**config.mk**
```make
export PLATFORM = asap7
export DESIGN_NAME = vram_arbiter_flat
export DESIGN_NICKNAME = d
export VERILOG_FILES = /design/src/rtl/vram_arbiter_if.sv /design/src/rtl/vram_arbiter.sv /design/src/flat_wrapper.sv
export SDC_FILE = /design/constraint.sdc
export NUM_CORES = 1
export LEC_CHECK = 0
export ABC_CLOCK_PERIOD_IN_PS = 860
export BUFFER_PORTS_ARGS = -buffer_cell BUFx2_ASAP7_75t_R
export CORE_UTILIZATION = 43
export CORNER = TC
export CTS_BUF_LIST = BUFx4_ASAP7_75t_R
export DETAILED_ROUTE_END_ITERATION = 8
export MAX_ROUTING_LAYER = M5
export PLACE_DENSITY = 0.66
export SLEW_MARGIN = 30
export SYNTH_ARGS = -nofsm -noshare
export SYNTH_HDL_FRONTEND = slang
export SYNTH_SLANG_ARGS = --single-unit
```
**constraint.sdc**
```tcl
# times in ps, capacitances in fF
create_clock -name clk -period 860 [get_ports clk]
set_input_delay 172 -clock clk [delete_from_list [all_inputs] [get_ports clk]]
set_output_delay 172 -clock clk [all_outputs]
set_load 10 [all_outputs]
```
**src/rtl/vram_arbiter_if.sv**
```systemverilog
// Requester and RAM-side signal bundle for vram_arbiter.
// slave = arbiter side; master = renderer/clear/writer clients and RAM.
interface vram_arbiter_if #(
   parameter int ADDR_W = 15,
   parameter int DATA_W = 3
);
   logic              disp_req;
   logic [ADDR_W-1:0] disp_addr;
   logic [DATA_W-1:0] disp_data;
   logic              disp_valid;
   logic              wr_valid;
   logic              wr_ready;
   logic [ADDR_W-1:0] wr_addr;
   logic [DATA_W-1:0] wr_data;
   logic              clr_start;
   logic [DATA_W-1:0] clr_data;
   logic              clr_busy;
   logic              clr_done;
   logic [ADDR_W-1:0] ram_addr;
   logic              ram_we;
   logic [DATA_W-1:0] ram_wdata;
   logic [DATA_W-1:0] ram_rdata;

   modport slave (
      input  disp_req, disp_addr, wr_valid, wr_addr, wr_data, clr_start, clr_data, ram_rdata,
      output disp_data, disp_valid, wr_ready, clr_busy, clr_done, ram_addr, ram_we, ram_wdata
   );

   modport master (
      output disp_req, disp_addr, wr_valid, wr_addr, wr_data, clr_start, clr_data, ram_rdata,
      input  disp_data, disp_valid, wr_ready, clr_busy, clr_done, ram_addr, ram_we, ram_wdata
   );
endinterface

```
**src/rtl/vram_arbiter.sv**
```systemverilog
// Single-port VRAM arbiter: display read > buffered write > clear fill > direct write (VRAM_WR_BUF_EN adds a 1-entry write buffer).
// Latency: disp_data 3 cycles after disp_req; any issued write reaches the RAM port the cycle after arbitration.
// Backpressure: wr_ready low during a clear, and while disp_req is high (no buffer) or the buffer is full.
module vram_arbiter #(
   parameter int DEPTH  = 19200,
   parameter int ADDR_W = 15,
   parameter int DATA_W = 3
) (
   input  logic          clk,
   input  logic          rst,
   vram_arbiter_if.slave bus
);
`ifdef VRAM_WR_BUF_EN
   localparam bit BUF_EN = 1'b1;
`else
   localparam bit BUF_EN = 1'b0;
`endif
   localparam logic [ADDR_W-1:0] LAST_ADDR = ADDR_W'(DEPTH - 1);

   typedef enum logic {S_IDLE, S_CLEAR} state_e;

   state_e            state_q, state_d;
   logic [ADDR_W-1:0] clr_addr_q, clr_addr_d;
   logic [DATA_W-1:0] clr_col_q, clr_col_d;
   logic [ADDR_W-1:0] ram_addr_q, ram_addr_d;
   logic              ram_we_q, ram_we_d;
   logic [DATA_W-1:0] ram_wdata_q, ram_wdata_d;
   logic              clr_done_q, clr_done_d;
   logic              buf_full_q, buf_full_d;
   logic [ADDR_W-1:0] buf_addr_q, buf_addr_d;
   logic [DATA_W-1:0] buf_data_q, buf_data_d;
   logic              rd_p1_q, rd_p2_q;
   logic [DATA_W-1:0] disp_data_q;
   logic              disp_valid_q;
   logic              wr_ready;
   logic              wr_fire;

`ifdef VRAM_WR_BUF_EN
   assign wr_ready = !buf_full_q && (state_q != S_CLEAR) && !rst;
`else
   assign wr_ready = !bus.disp_req && (state_q != S_CLEAR) && !rst;
`endif
   assign wr_fire = bus.wr_valid && wr_ready;

   always_comb begin
      state_d     = state_q;
      clr_addr_d  = clr_addr_q;
      clr_col_d   = clr_col_q;
      ram_addr_d  = ram_addr_q;
      ram_we_d    = 1'b0;
      ram_wdata_d = ram_wdata_q;
      clr_done_d  = 1'b0;
      buf_full_d  = buf_full_q;
      buf_addr_d  = buf_addr_q;
      buf_data_d  = buf_data_q;

      if (state_q == S_IDLE && bus.clr_start) begin
         state_d    = S_CLEAR;
         clr_addr_d = '0;
         clr_col_d  = bus.clr_data;
      end

      if (bus.disp_req) begin
         ram_addr_d = bus.disp_addr;
         // A write accepted alongside a read parks in the buffer.
         if (BUF_EN && wr_fire) begin
            buf_full_d = 1'b1;
            buf_addr_d = bus.wr_addr;
            buf_data_d = bus.wr_data;
         end
      end else if (buf_full_q) begin
         ram_addr_d  = buf_addr_q;
         ram_wdata_d = buf_data_q;
         ram_we_d    = 1'b1;
         buf_full_d  = 1'b0;
      end else if (state_q == S_CLEAR) begin
         ram_addr_d  = clr_addr_q;
         ram_wdata_d = clr_col_q;
         ram_we_d    = 1'b1;
         if (clr_addr_q == LAST_ADDR) begin
            state_d    = S_IDLE;
            clr_done_d = 1'b1;
         end else begin
            clr_addr_d = clr_addr_q + 1'b1;
         end
      end else if (wr_fire) begin
         ram_addr_d  = bus.wr_addr;
         ram_wdata_d = bus.wr_data;
         ram_we_d    = 1'b1;
      end
   end

   always_ff @(posedge clk or posedge rst) begin
      if (rst) begin
         state_q      <= S_IDLE;
         clr_addr_q   <= '0;
         clr_col_q    <= '0;
         ram_addr_q   <= '0;
         ram_we_q     <= 1'b0;
         ram_wdata_q  <= '0;
         clr_done_q   <= 1'b0;
         buf_full_q   <= 1'b0;
         buf_addr_q   <= '0;
         buf_data_q   <= '0;
         rd_p1_q      <= 1'b0;
         rd_p2_q      <= 1'b0;
         disp_data_q  <= '0;
         disp_valid_q <= 1'b0;
      end else begin
         state_q      <= state_d;
         clr_addr_q   <= clr_addr_d;
         clr_col_q    <= clr_col_d;
         ram_addr_q   <= ram_addr_d;
         ram_we_q     <= ram_we_d;
         ram_wdata_q  <= ram_wdata_d;
         clr_done_q   <= clr_done_d;
         buf_full_q   <= buf_full_d;
         buf_addr_q   <= buf_addr_d;
         buf_data_q   <= buf_data_d;
         // Read pipeline: address out, RAM access, capture.
         rd_p1_q      <= bus.disp_req;
         rd_p2_q      <= rd_p1_q;
         disp_valid_q <= rd_p2_q;
         if (rd_p2_q) disp_data_q <= bus.ram_rdata;
      end
   end

   assign bus.ram_addr   = ram_addr_q;
   assign bus.ram_we     = ram_we_q;
   assign bus.ram_wdata  = ram_wdata_q;
   assign bus.disp_data  = disp_data_q;
   assign bus.disp_valid = disp_valid_q;
   assign bus.wr_ready   = wr_ready;
   assign bus.clr_busy   = (state_q == S_CLEAR);
   assign bus.clr_done   = clr_done_q;
endmodule

```
**src/flat_wrapper.sv**
```systemverilog
// flat-port wrapper written by rule: the top's interface ports become plain ports
module vram_arbiter_flat 
#(
   parameter int DEPTH  = 19200,
   parameter int ADDR_W = 15,
   parameter int DATA_W = 3
)
  (clk, rst, bus_disp_req, bus_disp_addr, bus_wr_valid, bus_wr_addr, bus_wr_data, bus_clr_start, bus_clr_data, bus_ram_rdata, bus_disp_data, bus_disp_valid, bus_wr_ready, bus_clr_busy, bus_clr_done, bus_ram_addr, bus_ram_we, bus_ram_wdata);
  vram_arbiter_if #(.ADDR_W(ADDR_W), .DATA_W(DATA_W)) bus_i ();
  input  logic clk;
  input  logic rst;
  input wire logic [$bits(bus_i.disp_req)-1:0] bus_disp_req;
  input wire logic [$bits(bus_i.disp_addr)-1:0] bus_disp_addr;
  input wire logic [$bits(bus_i.wr_valid)-1:0] bus_wr_valid;
  input wire logic [$bits(bus_i.wr_addr)-1:0] bus_wr_addr;
  input wire logic [$bits(bus_i.wr_data)-1:0] bus_wr_data;
  input wire logic [$bits(bus_i.clr_start)-1:0] bus_clr_start;
  input wire logic [$bits(bus_i.clr_data)-1:0] bus_clr_data;
  input wire logic [$bits(bus_i.ram_rdata)-1:0] bus_ram_rdata;
  output wire logic [$bits(bus_i.disp_data)-1:0] bus_disp_data;
  output wire logic [$bits(bus_i.disp_valid)-1:0] bus_disp_valid;
  output wire logic [$bits(bus_i.wr_ready)-1:0] bus_wr_ready;
  output wire logic [$bits(bus_i.clr_busy)-1:0] bus_clr_busy;
  output wire logic [$bits(bus_i.clr_done)-1:0] bus_clr_done;
  output wire logic [$bits(bus_i.ram_addr)-1:0] bus_ram_addr;
  output wire logic [$bits(bus_i.ram_we)-1:0] bus_ram_we;
  output wire logic [$bits(bus_i.ram_wdata)-1:0] bus_ram_wdata;
  assign bus_i.disp_req = bus_disp_req;
  assign bus_i.disp_addr = bus_disp_addr;
  assign bus_i.wr_valid = bus_wr_valid;
  assign bus_i.wr_addr = bus_wr_addr;
  assign bus_i.wr_data = bus_wr_data;
  assign bus_i.clr_start = bus_clr_start;
  assign bus_i.clr_data = bus_clr_data;
  assign bus_i.ram_rdata = bus_ram_rdata;
  assign bus_disp_data = bus_i.disp_data;
  assign bus_disp_valid = bus_i.disp_valid;
  assign bus_wr_ready = bus_i.wr_ready;
  assign bus_clr_busy = bus_i.clr_busy;
  assign bus_clr_done = bus_i.clr_done;
  assign bus_ram_addr = bus_i.ram_addr;
  assign bus_ram_we = bus_i.ram_we;
  assign bus_ram_wdata = bus_i.ram_wdata;
  vram_arbiter #(.DEPTH(DEPTH), .ADDR_W(ADDR_W), .DATA_W(DATA_W)) u_core (.clk(clk), .rst(rst), .bus(bus_i));
endmodule
```
==> impl_metrics.env, run 1 <==
export IMPL_status="finished clean"
export IMPL_routedLengthm2_um=275
export IMPL_worst_pin_slew_ps=139.7
export IMPL_die_area_um2=124.6
export IMPL_clkTransAtPathRegs_ps=27
export IMPL_power_switching_w=0.00005805
export IMPL_drt_iter0_drc=90
export IMPL_postSynthAreaPerCell_um2=0.1353
export IMPL_wl_m3_um=338
export IMPL_num_vias=2718
export IMPL_routedWlPerCell_um=1.643
export IMPL_dpl_hpwl_um=561.4
export IMPL_grt_usage=0.09525
export IMPL_pwr_share_clk=0.229
export IMPL_cts_resized_gates=0
export IMPL_clock_latency_ps=58
export IMPL_cts_hold_buf=0
export IMPL_p_seq_frac=0.439
export IMPL_drv_cap=0
export IMPL_pin_count=70
export IMPL_syn2layout_area_growth_pct=23.94
export IMPL_synth_xor_area_frac=0.004441
export IMPL_period_share=0.6221
export IMPL_swShare=0.3857
export IMPL_wl_m4_um=70
export IMPL_drt_wl_total_um=726
export IMPL_synth_fa_ha_area_frac=0
export IMPL_routed_via_density=6.149
export IMPL_drt_pass1_iterations=3
export IMPL_crit_start="bus_disp_req"
export IMPL_reg2reg_from="u_core.bus.clr_busy$_DFF_PP0_"
export IMPL_ant_nets=0
export IMPL_portBuffers=69
export IMPL_comb_power_share=0.331
export IMPL_yosys_area_share_simple=0.2370
export IMPL_rows=33
export IMPL_fillCellCount=487
export IMPL_min_path_type="reg2reg"
export IMPL_postCtsSetupRepairBufs=0
export IMPL_gp_congestion=0.5701
export IMPL_arrival_ps=363
export IMPL_crit_path_max_fanout=21
export IMPL_cts_buffers=5
export IMPL_synth_comb_area_leader="simple AND/OR/NAND/NOR gates"
export IMPL_netlist_instances=267
export IMPL_drive_above_1_share=0.3511
export IMPL_cp_required_ps=688
export IMPL_p_int_w=0.00009244
export IMPL_die_x_um=11.16
export IMPL_cp_start_kind="primary input"
export IMPL_maxSlewHeadroom=0.5635
export IMPL_finalSetupViolCount=0
export IMPL_ir_drop_mv=0.9880
export IMPL_grt_pass1_wl_mm=1.192
export IMPL_clock_root_buffer="BUFx4"
export IMPL_max_freq_mhz=1869
export IMPL_antennaDiodeCount=0
export IMPL_synth_compound_area_frac=0.1994
export IMPL_ys_types=29
export IMPL_setup_tns_ps=0
export IMPL_hold_ws_ps=44.78
export IMPL_hp_start="u_core.rd_p1_q$_DFF_PP0_"
export IMPL_grt_max_degree=48
export IMPL_crit_type="in2out"
export IMPL_fin_worst_skew_ps=4.205
export IMPL_chipHeight_um=11.16
export IMPL_p_leak_nw=30.00
export IMPL_syn_cell_area_um2=36.12
export IMPL_fin_crit_ps=535.0
export IMPL_cts_path_max_buffers=2
export IMPL_rsz0062_at_grt="no"
export IMPL_ys_seq_elements=45
export IMPL_start_util=0.4441
export IMPL_num_nets_final=419
export IMPL_yosys_warnings=1
export IMPL_drc=0
export IMPL_yosysSeqAreaShare=0.4723
export IMPL_core_area_um2=81.31
export IMPL_report_final_slew_viol_count=0
export IMPL_tritoncts="built"
export IMPL_grt_pass1_vias=2612
export IMPL_final_cell_mix="BUFx2 (69), DFFASRHQNx1 (45), TIEHIx1 (45)"
export IMPL_hold_viol_final=0
export IMPL_h_tree_depth=2
export IMPL_worst_setup_path_end_kind="output pin"
export IMPL_clkSinkCount=45
export IMPL_gr_total_overflow=0
export IMPL_powerDensity_nw_per_um2=3363
export IMPL_final_common_cell="BUFx2"
[final timing paths]
check / cells past startpoint / slack [ps] / to
max: 4 / 325 / bus_wr_ready
min: 1 / 45 / u_core.rd_p2_q$_DFF_PP0_
max reg2reg: 6 / 491 / u_core.clr_addr_q[10]$_DFF_PP0_
min reg2reg: 1 / 45 / u_core.rd_p2_q$_DFF_PP0_
max in group asynchronous: 3 / 670 / u_core.clr_addr_q[1]$_DFF_PP0_
min in group asynchronous: 3 / 153 / u_core.bus.ram_addr[4]$_DFFE_PP0P_
[registers in the layout (all words and copies together), names as in the netlist, 3 cells and up]
name,flops
u_core.clr_addr_q,15
u_core.bus.ram_addr,15
u_core.bus.ram_wdata,3
u_core.bus.disp_data,3
u_core.clr_col_q,3
[cell usage after synthesis]
| library cell | n | area share |
|---|---|---|
| OA22x2 | 1 | 0.0040 |
| OAI21x1 | 1 | 0.0032 |
| OR4x2 | 1 | 0.0032 |
| OR2x2 | 1 | 0.0024 |
| AOI21x1 | 3 | 0.0097 |
| AOI211x1 | 1 | 0.0048 |
| AND3x1 | 8 | 0.019 |
| AOI22x1 | 1 | 0.0040 |
| AO21x1 | 30 | 0.073 |
| OA211x2 | 21 | 0.068 |
| OR5x1 | 3 | 0.0097 |
| BUFx2 | 9 | 0.018 |
| OR3x1 | 21 | 0.051 |
| BUFx3 | 3 | 0.0073 |
| INVx1 | 43 | 0.052 |
| AND5x1 | 1 | 0.0032 |
| NAND2x1 | 14 | 0.034 |
| AO221x1 | 3 | 0.012 |
| OAI22x1 | 1 | 0.0040 |
| XOR2x2 | 1 | 0.0044 |
| OA21x2 | 5 | 0.014 |
| NAND3x1 | 1 | 0.0044 |
| NOR2x1 | 22 | 0.053 |
| AND2x2 | 21 | 0.051 |
| TIEHIx1 | 1 | 0.0012 |
| BUFx6f | 2 | 0.0081 |
| AO21x2 | 1 | 0.0028 |
| DFFASRHQNx1 | 45 | 0.47 |
| OR4x1 | 2 | 0.0057 |
[layer usage]
metal,vias up,track usage,share of wire
M1,1060,-,-
M4,48,0.02208,0.096
M5,0,0.02866,0.056
M6,0,-,0
M2,1443,0.1664,0.38
M7,-,-,0
M3,167,0.1420,0.47
[kinds of logic after synthesis]
group	after synthesis
AOI/OAI and AO/OA	68
xor gates and xnor gates	1
buffers and inverters	57
DFF	45
other	1
and+or+nand+nor	95
[critical path: stages]
cell and delay, ps:
BUFx2 38, INVx1 69, AND3x1 38, BUFx2 38
[area by class of cell]
class | count | area [µm²] | share of cell area
sequential | 45 | 17.06 | 0.3811
timing repair buffer | 71 | 5.205 | 0.1163
clock buffer | 6 | 0.6124 | 0.01368
clock inverter | 2 | 0.1750 | 0.003909
inverter | 43 | 1.895 | 0.04235
tie | 45 | 1.968 | 0.04397
multi-input combinational | 164 | 15.92 | 0.3557
tap | 66 | 1.925 | 0.04300
[per-stage QoR]
step	total power [W]	utilization	setup slack [ps]	cells	area (µm²)
2_1_floorplan	0.0001071	-	287.6	311	38.04
3_3_place_gp	0.0001170	0.5408	328.3	434	43.97
3_5_place_dp	0.0001174	0.5408	326.1	434	43.97
4_1_cts	0.0001512	0.5505	326.6	442	44.76
5_1_grt	0.0001560	0.5505	317.2	442	44.76
6_report	0.0001505	0.5505	325.0	442	44.76
[power by group through the flow]
stage               logic (W)  clock network, W  registers (W)
floorplan           0.0000415                 0      0.0000657
global placement    0.0000496                 0      0.0000674
detailed placement  0.0000499                 0      0.0000675
CTS                 0.0000500         0.0000352      0.0000660
global route        0.0000522         0.0000371      0.0000667
finish              0.0000499         0.0000345      0.0000661
(Power assumes the default switching activity.)
==> inputs of run 2 (changes only) <==
- ABC_CLOCK_PERIOD_IN_PS: 860 -> 470
- PLACE_DENSITY: 0.66 -> 0.68
- clock period: 860 -> 470 ps (I/O delays scaled with it)
==> impl_metrics.env, run 2 (same netlist as run 1, synthesis figures left out) <==
export IMPL_status="finished clean"
export IMPL_reg2reg_depth=5
export IMPL_period_share=0.8163
export IMPL_crit_path_max_fanout=17
export IMPL_clock_latency_ps=56
export IMPL_crit_type="reg2out"
export IMPL_drv_cap=0
export IMPL_path_buf_inv=2
export IMPL_p_leak_nw=30.23
export IMPL_hold_path_end="u_core.rd_p2_q$_DFF_PP0_"
export IMPL_clock_root_buffer="BUFx4"
export IMPL_rows=33
export IMPL_p_int_w=0.0001685
export IMPL_final_common_cell="BUFx2"
export IMPL_worst_setup_path_end_kind="output pin"
export IMPL_cts_resized_gates=0
export IMPL_grt_max_degree=28
export IMPL_hp_start="u_core.rd_p1_q$_DFF_PP0_"
export IMPL_fin_worst_skew_ps=2.985
export IMPL_die_x_um=11.16
export IMPL_clkTransAtPathRegs_ps=26
export IMPL_powerDensity_nw_per_um2=6096
export IMPL_antennaDiodeCount=0
export IMPL_drt_iter0_drc=123
export IMPL_num_nets_final=421
export IMPL_drc=0
export IMPL_arrival_ps=290
export IMPL_portBuffers=69
export IMPL_gr_total_overflow=0
export IMPL_worst_path_max_delay_cell="DFFASRHQNx1"
export IMPL_tritoncts="built"
export IMPL_die_area_um2=124.6
export IMPL_dpl_hpwl_um=587.1
export IMPL_p_seq_frac=0.443
export IMPL_timing_rr_end="u_core.clr_addr_q[10]$_DFF_PP0_"
export IMPL_reg2reg_from="u_core.bus.clr_busy$_DFF_PP0_"
export IMPL_pwr_share_clk=0.223
export IMPL_path_cells="INVx1 -> BUFx2"
export IMPL_final_cell_area_um2=44.89
export IMPL_hold_viol_final=0
export IMPL_syn2layout_area_growth_pct=24.30
export IMPL_dpl_cell_area_um2=44.15
export IMPL_core_area_um2=81.31
export IMPL_comb_power_share=0.334
export IMPL_pin_count=70
export IMPL_min_path_type="reg2reg"
export IMPL_h_tree_depth=2
export IMPL_swShare=0.3841
export IMPL_grt_pass1_vias=2552
export IMPL_rsz0062_at_grt="no"
export IMPL_final_cell_mix="BUFx2 (69), DFFASRHQNx1 (45), TIEHIx1 (45)"
export IMPL_max_freq_mhz=2607
export IMPL_chipHeight_um=11.16
export IMPL_power_switching_w=0.0001051
export IMPL_cp_required_ps=376
export IMPL_ir_drop_mv=1.676
export IMPL_postCtsSetupRepairBufs=0
export IMPL_ff2ff_setup_slack_ps=142
export IMPL_num_vias=2712
export IMPL_crit_family="buffers and inverters"
export IMPL_clkSinkCount=45
export IMPL_grt_usage=0.09942
export IMPL_cts_hold_buf=0
export IMPL_grt_pass1_wl_mm=1.231
export IMPL_cts_path_max_buffers=2
export IMPL_ant_nets=0
export IMPL_finalSetupViolCount=0
export IMPL_critPathMaxStageDelay_ps=114
export IMPL_cp_start_kind="flip-flop"
export IMPL_fillCellCount=499
export IMPL_drt_pass1_iterations=4
export IMPL_fin_crit_ps=383.7
export IMPL_gp_congestion=0.5865
export IMPL_worst_pin_slew_ps=136.3
export IMPL_routedWlPerCell_um=1.691
export IMPL_routed_via_density=6.108
export IMPL_report_final_slew_viol_count=0
export IMPL_setup_tns_ps=0
export IMPL_cts_buffers=5
export IMPL_maxSlewHeadroom=0.5739
export IMPL_whs_path_depth=1
export IMPL_drive_above_1_share=0.3545
export IMPL_drt_wl_total_um=751
export IMPL_start_util=0.4441
run 2: worst max path at each step:
stage | startpoint | end | slack (ps) | cells after the start
after global routing | u_core.bus.clr_busy$_DFF_PP0_ | bus_clr_busy | 75 | 2
after CTS | u_core.bus.clr_busy$_DFF_PP0_ | bus_clr_busy | 85 | 2
after global placement | bus_disp_req | u_core.clr_addr_q[10]$_DFF_PP0_ | 125 | 6
final | u_core.bus.clr_busy$_DFF_PP0_ | bus_clr_busy | 86 | 2
after floorplan | rst | bus_wr_ready | 54 | 2
after detailed placement | bus_disp_req | u_core.clr_addr_q[10]$_DFF_PP0_ | 123 | 6
run 2: cell type report:
type | count | area, µm² | area share
Sequential cell | 45 | 17.06 | 0.3800
Multi-Input combinational cell | 164 | 15.92 | 0.3547
Timing Repair Buffer | 73 | 5.380 | 0.1198
Tie cell | 45 | 1.968 | 0.04385
Tap cell | 66 | 1.925 | 0.04287
Inverter | 43 | 1.895 | 0.04222
Clock buffer | 6 | 0.6124 | 0.01364
Clock inverter | 2 | 0.1312 | 0.002923
run 2: metal layers:
metal	up-vias	wire, µm	track usage
M1	1064	-	-
M7	-	0	-
M6	0	0	-
M4	47	79	0.02078
M5	0	42	0.02967
M3	163	348	0.1511
M2	1438	280	0.1724
run 2: power by group through the flow:
stage | Clock [W] | Combinational (W) | Sequential, W
2_1_floorplan | 0 | 0.0000758 | 0.000120
3_3_place_gp | 0 | 0.0000910 | 0.000124
3_5_place_dp | 0 | 0.0000915 | 0.000124
4_1_cts | 0.0000627 | 0.0000917 | 0.000121
5_1_grt | 0.0000655 | 0.0000960 | 0.000122
6_report | 0.0000610 | 0.0000914 | 0.000121
run 2: through the flow:
step | power (W) | utilization | setup WS (ps) | cells | hold WS, ps
4_1_cts | 0.0002753 | 0.5521 | 85.17 | 444 | 44.68
6_report | 0.0002737 | 0.5521 | 86.35 | 444 | 44.53
5_1_grt | 0.0002836 | 0.5521 | 75.34 | 444 | 45.98
3_3_place_gp | 0.0002146 | 0.5429 | 125.0 | 436 | 46.72
3_5_place_dp | 0.0002151 | 0.5429 | 122.6 | 436 | 48.15
2_1_floorplan | 0.0001960 | - | 53.56 | 311 | 46.63
==> inputs of run 3 (changes only) <==
- ABC_CLOCK_PERIOD_IN_PS: 470 -> 310
- clock period: 470 -> 310 ps (I/O delays scaled with it)
==> impl_metrics.env, run 3 (same netlist as run 1, synthesis figures left out) <==
export IMPL_critPathMaxStageDelay_ps=73
export IMPL_routed_via_density=6.088
export IMPL_cp_start_kind="flip-flop"
export IMPL_start_util=0.4441
export IMPL_num_nets_final=429
export IMPL_arrival_ps=240
export IMPL_routedLengthm2_um=292
export IMPL_grt_usage=0.09880
export IMPL_drv_cap=0
export IMPL_fillCellCount=488
export IMPL_cp_required_ps=248
export IMPL_gr_total_overflow=0
export IMPL_maxSlewHeadroom=0.6517
export IMPL_min_path_type="in2async"
export IMPL_status="finished clean"
export IMPL_worst_pin_slew_ps=111.5
export IMPL_routedWlPerCell_um=1.664
export IMPL_period_share=0.9728
export IMPL_worst_setup_path_end_kind="output pin"
export IMPL_die_x_um=11.16
export IMPL_core_area_um2=81.31
export IMPL_drt_iter0_drc=89
export IMPL_clkTransAtPathRegs_ps=25
export IMPL_portBuffers=69
export IMPL_layout_setup_ws_ps=8.434
export IMPL_clock_latency_ps=57
export IMPL_fin_worst_skew_ps=3.994
export IMPL_drc=0
export IMPL_crit_start="u_core.bus.clr_busy$_DFF_PP0_"
export IMPL_wl_m4_um=69
export IMPL_tritoncts="built"
export IMPL_cts_hold_buf=0
export IMPL_num_vias=2752
export IMPL_cts_buffers=5
export IMPL_grt_pass1_vias=2524
export IMPL_path_buf_inv=2
export IMPL_max_freq_mhz=3316
export IMPL_pin_count=70
export IMPL_drt_pass1_iterations=2
export IMPL_final_cell_mix="BUFx2 (68), DFFASRHQNx1 (45), TIEHIx1 (45)"
export IMPL_drt_wl_total_um=752
export IMPL_powerDensity_nw_per_um2=9248
export IMPL_h_tree_depth=2
export IMPL_grt_pass1_wl_mm=1.215
export IMPL_chipHeight_um=11.16
export IMPL_crit_type="reg2out"
export IMPL_wl_m3_um=344
export IMPL_antennaDiodeCount=0
export IMPL_finalSetupViolCount=0
export IMPL_clkSinkCount=45
export IMPL_die_area_um2=124.6
export IMPL_syn2layout_area_growth_pct=26.60
export IMPL_dpl_hpwl_um=590.4
export IMPL_report_final_slew_viol_count=0
export IMPL_hold_viol_final=0
export IMPL_worst_path_max_delay_cell="DFFASRHQNx1"
export IMPL_p_leak_nw=31.82
export IMPL_ant_nets=0
export IMPL_ir_drop_mv=2.758
export IMPL_place_ws_ps=30.65
export IMPL_final_common_cell="BUFx2"
export IMPL_crit_family="flip-flops"
export IMPL_postCtsSetupRepairBufs=0
export IMPL_crit_path_max_fanout=23
export IMPL_clock_root_buffer="BUFx4"
export IMPL_drive_above_1_share=0.3705
export IMPL_grt_max_degree=38
export IMPL_rsz0062_at_grt="no"
export IMPL_cts_path_max_buffers=2
export IMPL_setup_tns_ps=0
export IMPL_gp_congestion=0.5739
export IMPL_fin_crit_ps=301.6
export IMPL_path_cells="BUFx6f -> AND3x1 -> BUFx2"
export IMPL_reg2reg_from="u_core.bus.clr_busy$_DFF_PP0_"
export IMPL_rows=33
[run 3: changes by cell type in the layout (fill, tap and decap cells not counted)]
cell / delta
BUFx2: -1
BUFx6f: +2
INVx2: +2
INVx1: -1
INVx3: -1
BUFx3: +7
[run 3: final timing paths]
path	to	slack, ps	depth (start not counted)
min	u_core.clr_addr_q[10]$_DFF_PP0_	11	2
min in group clk	u_core.bus.disp_data[0]$_DFFE_PP0P_	21	2
min reg2reg	u_core.rd_p2_q$_DFF_PP0_	48	1
max in group asynchronous	u_core.bus.ram_addr[14]$_DFFE_PP0P_	210	3
max	bus_wr_ready	8	3
max reg2reg	u_core.clr_addr_q[14]$_DFF_PP0_	25	6
[run 3: report_power, final]
| group | internal [W] | switching (W) |
|---|---|---|
| Combinational | 0.0000670 | 0.0000927 |
| Sequential | 0.000160 | 0.0000136 |
| Clock | 0.0000366 | 0.0000531 |
| Total | 0.000263 | 0.000160 |
[run 3: what timing repair did]
action,in CTS,in global routing
cloned,0,0
hold endpoints to repair,0,0
endpoints found under the setup margin,1,1
pin swaps,0,0
gates resized for setup,3,2
[run 3: stage by stage]
step                        util  hold slack (ps)  power (W)  instances  instance area [µm²]
after floorplan                -            46.63  0.0002970        311                38.05
after global placement    0.5523            46.88  0.0003351        444                44.91
after detailed placement  0.5523            48.04  0.0003364        444                44.91
after CTS                 0.5620            9.838  0.0004247        452                45.69
after global routing      0.5623            10.77  0.0004370        452                45.72
final                     0.5623            11.16  0.0004229        452                45.72
[run 3: final cells by class]
class	count	area [µm²]	share of cell area
sequential	45	17.06	0.3731
clock inverter	2	0.1166	0.002551
tie	45	1.968	0.04305
multi-input combinational	164	15.92	0.3482
tap	66	1.925	0.04209
inverter	43	1.910	0.04177
clock buffer	6	0.6124	0.01339
timing repair buffer	81	6.211	0.1358
[run 3: per-layer routing]
metal,part of all wire,global-route usage,up-vias
M3,0.46,0.1428,149
M7,0,-,-
M2,0.39,0.1776,1472
M6,0,-,0
M5,0.061,0.03641,0
M1,-,-,1080
M4,0.092,0.01688,51
[run 3: worst reg2reg max path, stage by stage, from the launching register on]
cell and delay [ps]:
DFFASRHQNx1 76, BUFx6f 37, OR2x2 39, OR5x1 58, INVx1 17, AND3x1 26, AO21x1 16
